===== config.mk =====
export PLATFORM = ihp-sg13g2
export DESIGN_NAME = calc2_sched
export DESIGN_NICKNAME = d
export VERILOG_FILES = /design/src/rtl/calc2_sched.sv
export SDC_FILE = /design/constraint.sdc
export NUM_CORES = 2
export LEC_CHECK = 0
export CAP_MARGIN = 10
export CORE_UTILIZATION = 50
export CTS_CLUSTER_DIAMETER = 100
export DETAILED_ROUTE_END_ITERATION = 6
export DONT_BUFFER_PORTS = 1
export GPL_TIMING_DRIVEN = 0
export PLACE_DENSITY = 0.71
export SYNTH_ARGS = -nofsm -noshare
export SYNTH_HDL_FRONTEND = slang
export SYNTH_SLANG_ARGS = --single-unit
export TNS_END_PERCENT = 5

===== constraint.sdc =====
create_clock -name c_clk -period 6.07 [get_ports c_clk]
set_clock_uncertainty 0.15 [all_clocks]
set_input_delay 0.607 -clock c_clk [delete_from_list [all_inputs] [get_ports c_clk]]
set_output_delay 0.607 -clock c_clk [all_outputs]
set_load 0.02 [all_outputs]

===== src/rtl/calc2_sched.sv =====
// calc2_sched: four-port request FIFOs, round-robin grant to one shared calc2 ALU.
// Define CALC2_SCHED_TIMEOUT_EN to build the WAIT-state ALU watchdog (TIMEOUT cycles).
module calc2_sched #(
  parameter int DEPTH   = 4,
  parameter int TIMEOUT = 64
) (
  input  logic        c_clk,
  input  logic        reset,
  input  logic [3:0]  req1_cmd_in,
  input  logic [31:0] req1_data_in,
  input  logic [1:0]  req1_tag_in,
  input  logic [3:0]  req2_cmd_in,
  input  logic [31:0] req2_data_in,
  input  logic [1:0]  req2_tag_in,
  input  logic [3:0]  req3_cmd_in,
  input  logic [31:0] req3_data_in,
  input  logic [1:0]  req3_tag_in,
  input  logic [3:0]  req4_cmd_in,
  input  logic [31:0] req4_data_in,
  input  logic [1:0]  req4_tag_in,
  output logic        req1_busy,
  output logic        req2_busy,
  output logic        req3_busy,
  output logic        req4_busy,
  output logic [1:0]  out_resp1,
  output logic [31:0] out_data1,
  output logic [1:0]  out_tag1,
  output logic [1:0]  out_resp2,
  output logic [31:0] out_data2,
  output logic [1:0]  out_tag2,
  output logic [1:0]  out_resp3,
  output logic [31:0] out_data3,
  output logic [1:0]  out_tag3,
  output logic [1:0]  out_resp4,
  output logic [31:0] out_data4,
  output logic [1:0]  out_tag4,
  output logic        alu_valid,
  input  logic        alu_ready,
  output logic [3:0]  alu_cmd,
  output logic [31:0] alu_op1,
  output logic [31:0] alu_op2,
  input  logic        alu_done,
  input  logic [31:0] alu_result,
  input  logic        alu_err,
  output logic [7:0]  drop_cnt
);

  localparam int AW = $clog2(DEPTH);
  localparam logic [AW:0] FULL = (AW+1)'(DEPTH);

  typedef enum logic [1:0] {
    S_IDLE,
    S_ISSUE,
    S_WAIT,
    S_RESP
  } state_t;

  logic [3:0]  w_cmd_in  [4];
  logic [31:0] w_data_in [4];
  logic [1:0]  w_tag_in  [4];

  assign w_cmd_in[0]  = req1_cmd_in;
  assign w_cmd_in[1]  = req2_cmd_in;
  assign w_cmd_in[2]  = req3_cmd_in;
  assign w_cmd_in[3]  = req4_cmd_in;
  assign w_data_in[0] = req1_data_in;
  assign w_data_in[1] = req2_data_in;
  assign w_data_in[2] = req3_data_in;
  assign w_data_in[3] = req4_data_in;
  assign w_tag_in[0]  = req1_tag_in;
  assign w_tag_in[1]  = req2_tag_in;
  assign w_tag_in[2]  = req3_tag_in;
  assign w_tag_in[3]  = req4_tag_in;

  logic [3:0]  r_phase;
  logic [3:0]  r_ccmd [4];
  logic [1:0]  r_ctag [4];
  logic [31:0] r_cop1 [4];
  logic [69:0] r_mem  [4][DEPTH];
  logic [AW-1:0] r_wp [4];
  logic [AW-1:0] r_rp [4];
  logic [AW:0] r_cnt  [4];
  logic [3:0]  r_busy;
  logic [7:0]  r_drop;

  state_t      r_state;
  state_t      w_state_nxt;
  logic [1:0]  r_ptr;
  logic [1:0]  r_gnt;
  logic [3:0]  r_cmd;
  logic [1:0]  r_tag;
  logic [31:0] r_op1;
  logic [31:0] r_op2;
  logic [1:0]  r_resp;
  logic [31:0] r_data;

  logic [3:0]  w_req;
  logic [3:0]  w_start;
  logic [3:0]  w_drop;
  logic [3:0]  w_pop;
  logic [3:0]  w_nonempty;
  logic [AW:0] w_cnt_nxt [4];
  logic [8:0]  w_drop_sum;
  logic        w_found;
  logic [1:0]  w_sel;
  logic [1:0]  w_idx;
  logic [69:0] w_entry;
  logic        w_ok;
  logic        w_grant;
  logic        w_done;
  logic        w_timeout;

  always_comb begin
    w_req      = '0;
    w_start    = '0;
    w_drop     = '0;
    w_nonempty = '0;
    for (int p = 0; p < 4; p++) begin
      w_req[p]      = !r_phase[p] && (w_cmd_in[p] != 4'd0);
      w_start[p]    = w_req[p] && (r_cnt[p] != FULL);
      w_drop[p]     = w_req[p] && (r_cnt[p] == FULL);
      w_nonempty[p] = (r_cnt[p] != '0);
    end
  end

  always_comb begin
    for (int p = 0; p < 4; p++) begin
      w_cnt_nxt[p] = r_cnt[p] + (AW+1)'(r_phase[p])
                   - (AW+1)'(w_pop[p]);
    end
  end

  assign w_drop_sum = {1'b0, r_drop} + 9'(w_drop[0])
                    + 9'(w_drop[1]) + 9'(w_drop[2])
                    + 9'(w_drop[3]);

  // r_phase marks the op2 cycle; the entry enqueues at its end
  always_ff @(posedge c_clk or posedge reset) begin
    if (reset) begin
      r_phase <= '0;
      r_busy  <= '0;
      r_drop  <= '0;
      for (int p = 0; p < 4; p++) begin
        r_ccmd[p] <= '0;
        r_ctag[p] <= '0;
        r_cop1[p] <= '0;
        r_wp[p]   <= '0;
        r_rp[p]   <= '0;
        r_cnt[p]  <= '0;
      end
    end else begin
      for (int p = 0; p < 4; p++) begin
        if (w_start[p]) begin
          r_phase[p] <= 1'b1;
          r_ccmd[p]  <= w_cmd_in[p];
          r_ctag[p]  <= w_tag_in[p];
          r_cop1[p]  <= w_data_in[p];
        end else begin
          r_phase[p] <= 1'b0;
        end
        if (r_phase[p]) r_wp[p] <= r_wp[p] + AW'(1);
        if (w_pop[p])   r_rp[p] <= r_rp[p] + AW'(1);
        r_cnt[p]  <= w_cnt_nxt[p];
        r_busy[p] <= (w_cnt_nxt[p] == FULL);
      end
      r_drop <= w_drop_sum[8] ? 8'hFF : w_drop_sum[7:0];
    end
  end

  always_ff @(posedge c_clk) begin
    for (int p = 0; p < 4; p++) begin
      if (r_phase[p]) begin
        r_mem[p][r_wp[p]] <= {r_ccmd[p], r_ctag[p],
                              r_cop1[p], w_data_in[p]};
      end
    end
  end

  always_comb begin
    w_found = 1'b0;
    w_sel   = r_ptr;
    w_idx   = r_ptr;
    for (int i = 0; i < 4; i++) begin
      w_idx = r_ptr + 2'(i);
      if (!w_found && w_nonempty[w_idx]) begin
        w_found = 1'b1;
        w_sel   = w_idx;
      end
    end
  end

  assign w_entry = r_mem[w_sel][r_rp[w_sel]];

  always_comb begin
    w_ok = 1'b0;
    unique case (w_entry[69:66])
      4'd1, 4'd2, 4'd5, 4'd6: w_ok = 1'b1;
      default:                w_ok = 1'b0;
    endcase
  end

`ifdef CALC2_SCHED_TIMEOUT_EN
  localparam int TW = $clog2(TIMEOUT + 1);
  localparam logic [TW-1:0] TO_LAST = TW'(TIMEOUT - 1);

  logic [TW-1:0] r_to;

  always_ff @(posedge c_clk or posedge reset) begin
    if (reset) begin
      r_to <= '0;
    end else if (r_state == S_WAIT) begin
      r_to <= r_to + TW'(1);
    end else begin
      r_to <= '0;
    end
  end

  assign w_timeout = (r_state == S_WAIT) && !alu_done
                  && (r_to == TO_LAST);
`else
  logic w_unused_to;
  assign w_unused_to = (TIMEOUT > 0);
  assign w_timeout   = 1'b0;
`endif

  assign w_grant = (r_state == S_IDLE) && w_found;
  assign w_done  = (r_state == S_WAIT) && alu_done;

  always_ff @(posedge c_clk or posedge reset) begin
    if (reset) begin
      r_state <= S_IDLE;
    end else begin
      r_state <= w_state_nxt;
    end
  end

  always_comb begin
    w_state_nxt = r_state;
    w_pop       = '0;
    unique case (r_state)
      S_IDLE: begin
        if (w_found) begin
          w_pop[w_sel] = 1'b1;
          w_state_nxt  = w_ok ? S_ISSUE : S_RESP;
        end
      end
      S_ISSUE: if (alu_ready) w_state_nxt = S_WAIT;
      S_WAIT:  if (alu_done || w_timeout) w_state_nxt = S_RESP;
      S_RESP:  w_state_nxt = S_IDLE;
      default: w_state_nxt = S_IDLE;
    endcase
  end

  // invalid cmds and timeouts both leave resp=2/data=0 from the grant
  always_ff @(posedge c_clk or posedge reset) begin
    if (reset) begin
      r_ptr  <= '0;
      r_gnt  <= '0;
      r_cmd  <= '0;
      r_tag  <= '0;
      r_op1  <= '0;
      r_op2  <= '0;
      r_resp <= '0;
      r_data <= '0;
    end else begin
      unique case (1'b1)
        w_grant: begin
          r_gnt  <= w_sel;
          r_ptr  <= w_sel + 2'd1;
          r_cmd  <= w_entry[69:66];
          r_tag  <= w_entry[65:64];
          r_op1  <= w_entry[63:32];
          r_op2  <= w_entry[31:0];
          r_resp <= 2'd2;
          r_data <= '0;
        end
        w_done: begin
          r_resp <= alu_err ? 2'd2 : 2'd1;
          r_data <= alu_result;
        end
        w_timeout: begin
          r_resp <= 2'd2;
          r_data <= '0;
        end
        default: ;
      endcase
    end
  end

  always_comb begin
    alu_valid = (r_state == S_ISSUE);
    alu_cmd   = alu_valid ? r_cmd : 4'd0;
    alu_op1   = alu_valid ? r_op1 : 32'd0;
    alu_op2   = alu_valid ? r_op2 : 32'd0;
    out_resp1 = '0;
    out_data1 = '0;
    out_tag1  = '0;
    out_resp2 = '0;
    out_data2 = '0;
    out_tag2  = '0;
    out_resp3 = '0;
    out_data3 = '0;
    out_tag3  = '0;
    out_resp4 = '0;
    out_data4 = '0;
    out_tag4  = '0;
    if (r_state == S_RESP) begin
      unique case (r_gnt)
        2'd0: begin
          out_resp1 = r_resp;
          out_data1 = r_data;
          out_tag1  = r_tag;
        end
        2'd1: begin
          out_resp2 = r_resp;
          out_data2 = r_data;
          out_tag2  = r_tag;
        end
        2'd2: begin
          out_resp3 = r_resp;
          out_data3 = r_data;
          out_tag3  = r_tag;
        end
        default: begin
          out_resp4 = r_resp;
          out_data4 = r_data;
          out_tag4  = r_tag;
        end
      endcase
    end
  end

  assign req1_busy = r_busy[0];
  assign req2_busy = r_busy[1];
  assign req3_busy = r_busy[2];
  assign req4_busy = r_busy[3];
  assign drop_cnt  = r_drop;

endmodule


==> summary.txt <==
Die
  • # IOs: 414
  • Placement Rows: 128
  • DIE HEIGHT: 521 um
  • Die X-Extent: 521 um
  • Initial core utilization: 0.503
  • TAP cells: 0
  • Die ar.: 0.271 mm^2
  • Core area: 0.235 mm^2

Run status
  • Status: finished with violations
  • Failing checks: max-fanout violations

Critical path
  • Critical path data arrival time: 4110 ps
  • Worst Path Max Fanout: 8
  • Critical path startpoint category: flip-flop
  • Slowest stage delay, CP: 710 ps
  • Setup Crit Path Kind: reg -> reg
  • Top delay family on crit path: buffers and inverters
  • Worst path required time: 6230 ps
  • Slowest CP cell: buf_1
  • CP endpoint kind: flip-flop
  • Critical Path, Cell by Cell: buf_8 > or3_1 > buf_4 > or4_1 > nand3_1 > and3_1 > buf_4 > buf_8 > buf_1 > buf_8 > buf_1 > buf_4 > buf_1 > mux4_1 > mux4_1 > mux2_1
  • Critical path buffers and inverters: 9

STA
  • Min cycle time layout: 3950 ps
  • Tcrit/Tclk final: 0.651
  • Total negative slack: 0 ps
  • Worst slew margin: 0.573
  • Final setup viols: 0
  • Max-fanout violation count: 1
  • Slew Limit Fails: 0
  • Fmax: 0.253 GHz
  • Number of hold violations in the final report: 0
  • Least-Margin Pin Slew: 1070 ps
  • RSZ-0062 raised after global routing: no

Place
  • Placer Congestion: 0.501
  • Dpl hpwl: around 240 mm
  • Placed insts: 5715
  • I/O Buffers: 0

Drt
  • Highest metal layer with signal wires: Metal5
  • Metal3 wire len: 150 mm
  • Metal4 wire length: 11.1 mm
  • Metal2 wire length: 152 mm
  • DRT iter0 DRCs: 2376
  • WL final: 313 mm
  • Routed via count: 39630
  • DRC Markers: 0
  • DR pass1 iterations: 5
  • Final ANT Viol Nets: 0
  • Avg WL per Cell: 52.4 um
  • Vias per cell: 6.64

Global routing
  • First-pass GRT wire length: 420 mm
  • Antenna violations before repair: 8
  • Grt ovf: 0
  • Pin count of the biggest net entering global routing: 17
  • Vias in the first global route: 41334
  • Total GRT Usage: 0.145

Synthesis
  • Register area share after synthesis: 0.591
  • Register bit count reported by yosys: 1426
  • Post-Syn Instances: 4296
  • Cell Area, Synth: 0.118 mm^2
  • Netlist cell types: 37
  • Syn avg cell area: around 27 um^2
  • Yosys warns: 1

Layout
  • Fin cells: 5966
  • Final nets: 6139
  • # fillers: about 11000
  • Fin util: 0.593
  • Share of layout cells above drive strength 1: 0.0635
  • P&R area growth vs syn: 18.1%

Clock network
  • CTS tree: done
  • Skew-Pair Late Insertion Delay: 430 ps
  • Post-CTS Setup Inserts: 0
  • Worst-path clk slew: 30 ps
  • Hold_buf cts: 1
  • Root buf cell: buf_16
  • Clock sinks: roughly 1400
  • Total CTS buffers: 228
  • H-tree depth: 5
  • Cts repair resizes: 0
  • Worst-case clock buffer depth: 4

Run
  • Max_cap viols: 0

Worst hold path
  • HP Class: reg -> reg
==> flip-flops by register name, summed over array words and instances (netlist names) <==
signal	cells
r_op2	32
r_mem	1120
r_state	2
r_op1	32
r_cop1	128
r_ctag	8
r_ccmd	16
r_data	32
r_cnt	12
r_busy	4
r_rp	8
r_ptr	2
r_cmd	4
drop_cnt	8
r_wp	8
r_tag	2
r_resp	2
r_gnt	2
r_phase	4
==> final cells by class <==
| type | count | area [um^2] | share of cell area |
|---|---|---|---|
| inverters | 54 | 298 | 0.00213 |
| diodes | 2 | 10.9 | 0.0000781 |
| clock inverters | 2 | 12.7 | 0.0000911 |
| plain buffers | 601 | 5350 | 0.0383 |
| repair buffers | 305 | 2240 | 0.0161 |
| flip-flops and latches | 1426 | 69900 | 0.501 |
| tie cells | 1120 | 8130 | 0.0583 |
| multi-input cells | 2214 | 42600 | 0.306 |
| clock buffers | 242 | 11000 | 0.0786 |
==> worst reg2reg max path: stages (launching register included) <==
cell	delay [ps]
dfrbpq_1	180
buf_8	80
or3_1	150
buf_4	100
or4_1	170
nand3_1	70
and3_1	140
buf_4	110
buf_8	80
buf_1	290
buf_8	190
buf_1	380
buf_4	270
buf_1	720
mux4_1	290
mux4_1	320
mux2_1	160
==> path summary, 6_finish.rpt <==
check / startpoint / end / slack, ps / depth (start not counted)
max: r_cnt[0] / r_op1[22] / 2120 / 16
max in group asynchronous: reset / r_data[18] / 3850 / 8
max reg2reg: r_cnt[0] / r_op1[22] / 2120 / 16
min: r_rp[1] / r_rp[1] / 140 / 1
min in group asynchronous: reset / r_op2[27] / 790 / 3
min reg2reg: r_rp[1] / r_rp[1] / 140 / 1
==> kinds of logic (layout without fill, tap and decap cells) <==
logic type,Yosys count,count (layout),synth area share
flip-flops,1426,1426,0.591
buffers and inverters,655,1204,0.0478
XOR/XNOR,41,41,0.00504
multiplexers,1695,1695,0.320
AO/OA/AOI/OAI,67,67,0.00542
AND/OR/NAND/NOR,411,411,0.0304
other,1,1122,0.0000614
==> placed cells by master, fill, tap and decap left out, types with 6 or more instances in the layout <==
| cell type | netlist | routed |
|---|---|---|
| dfrbpq_1 | 1426 | 1426 |
| inv_1 | 53 | 53 |
| nand2_1 | 51 | 51 |
| buf_16 | 4 | 245 |
| nor2_1 | 122 | 122 |
| and2_1 | 115 | 115 |
| xor2_1 | 9 | 9 |
| mux2_1 | 1343 | 1343 |
| o21ai_1 | 47 | 47 |
| xnor2_1 | 32 | 32 |
| nor3_1 | 19 | 19 |
| nor2b_1 | 6 | 6 |
| buf_4 | 56 | 56 |
| nand3_1 | 49 | 49 |
| buf_1 | 491 | 794 |
| mux4_1 | 352 | 352 |
| buf_2 | 27 | 27 |
| tiehi | 1 | 1120 |
| a21oi_1 | 12 | 12 |
| buf_8 | 23 | 25 |
==> synth_stat cells <==
cell         n  area share
inv_2        1    0.000061
xor2_1       9      0.0011
nor4_1       4     0.00037
or3_1        2     0.00022
a21oi_1     12     0.00092
nand4_1      5     0.00046
nand2_1     51      0.0031
buf_2       27      0.0021
tiehi        1    0.000061
and3_1       2     0.00022
a22oi_1      1    0.000092
or4_2        2     0.00028
buf_16       4      0.0015
nor3_2       5     0.00069
buf_8       23      0.0046
or4_1        1     0.00012
a21o_1       4     0.00043
dfrbpq_1  1426        0.59
nor2b_1      6     0.00046
mux2_1    1343        0.21
buf_4       56      0.0069
xnor2_1     32      0.0039
and2_1     115      0.0088
buf_1      491       0.030
or2_1        5     0.00038
nand2_2      5     0.00046
nand3b_1     5     0.00054
nor3_1      19      0.0015
inv_1       53      0.0024
mux4_1     352        0.11
o21ai_1     47      0.0036
nor2_2       4     0.00037
nor2_1     122      0.0075
a21oi_2      3     0.00037
nand2b_1     5     0.00038
nand3_1     49      0.0038
nor4_2       4     0.00074
==> routing by layer <==
layer	GRT usage	vias up
Metal1	-	19020
Metal2	0.326	19561
Metal3	0.252	1034
Metal4	0.00851	15
Metal5	0	-
==> metrics by stage <==
stage	instance area, um^2	hold WS (ps)	worst slack [ps]
final	139000	137	2120
after global routing	139000	17.2	2030
after CTS	139000	21.2	2190
after detailed placement	128000	126	2180
after global placement	126000	122	608
after floorplan	126000	110	2500
Power is left out: the tool's default activity adds up to more than one toggle a clock period on the data nets, which glitch-free logic cannot reach.
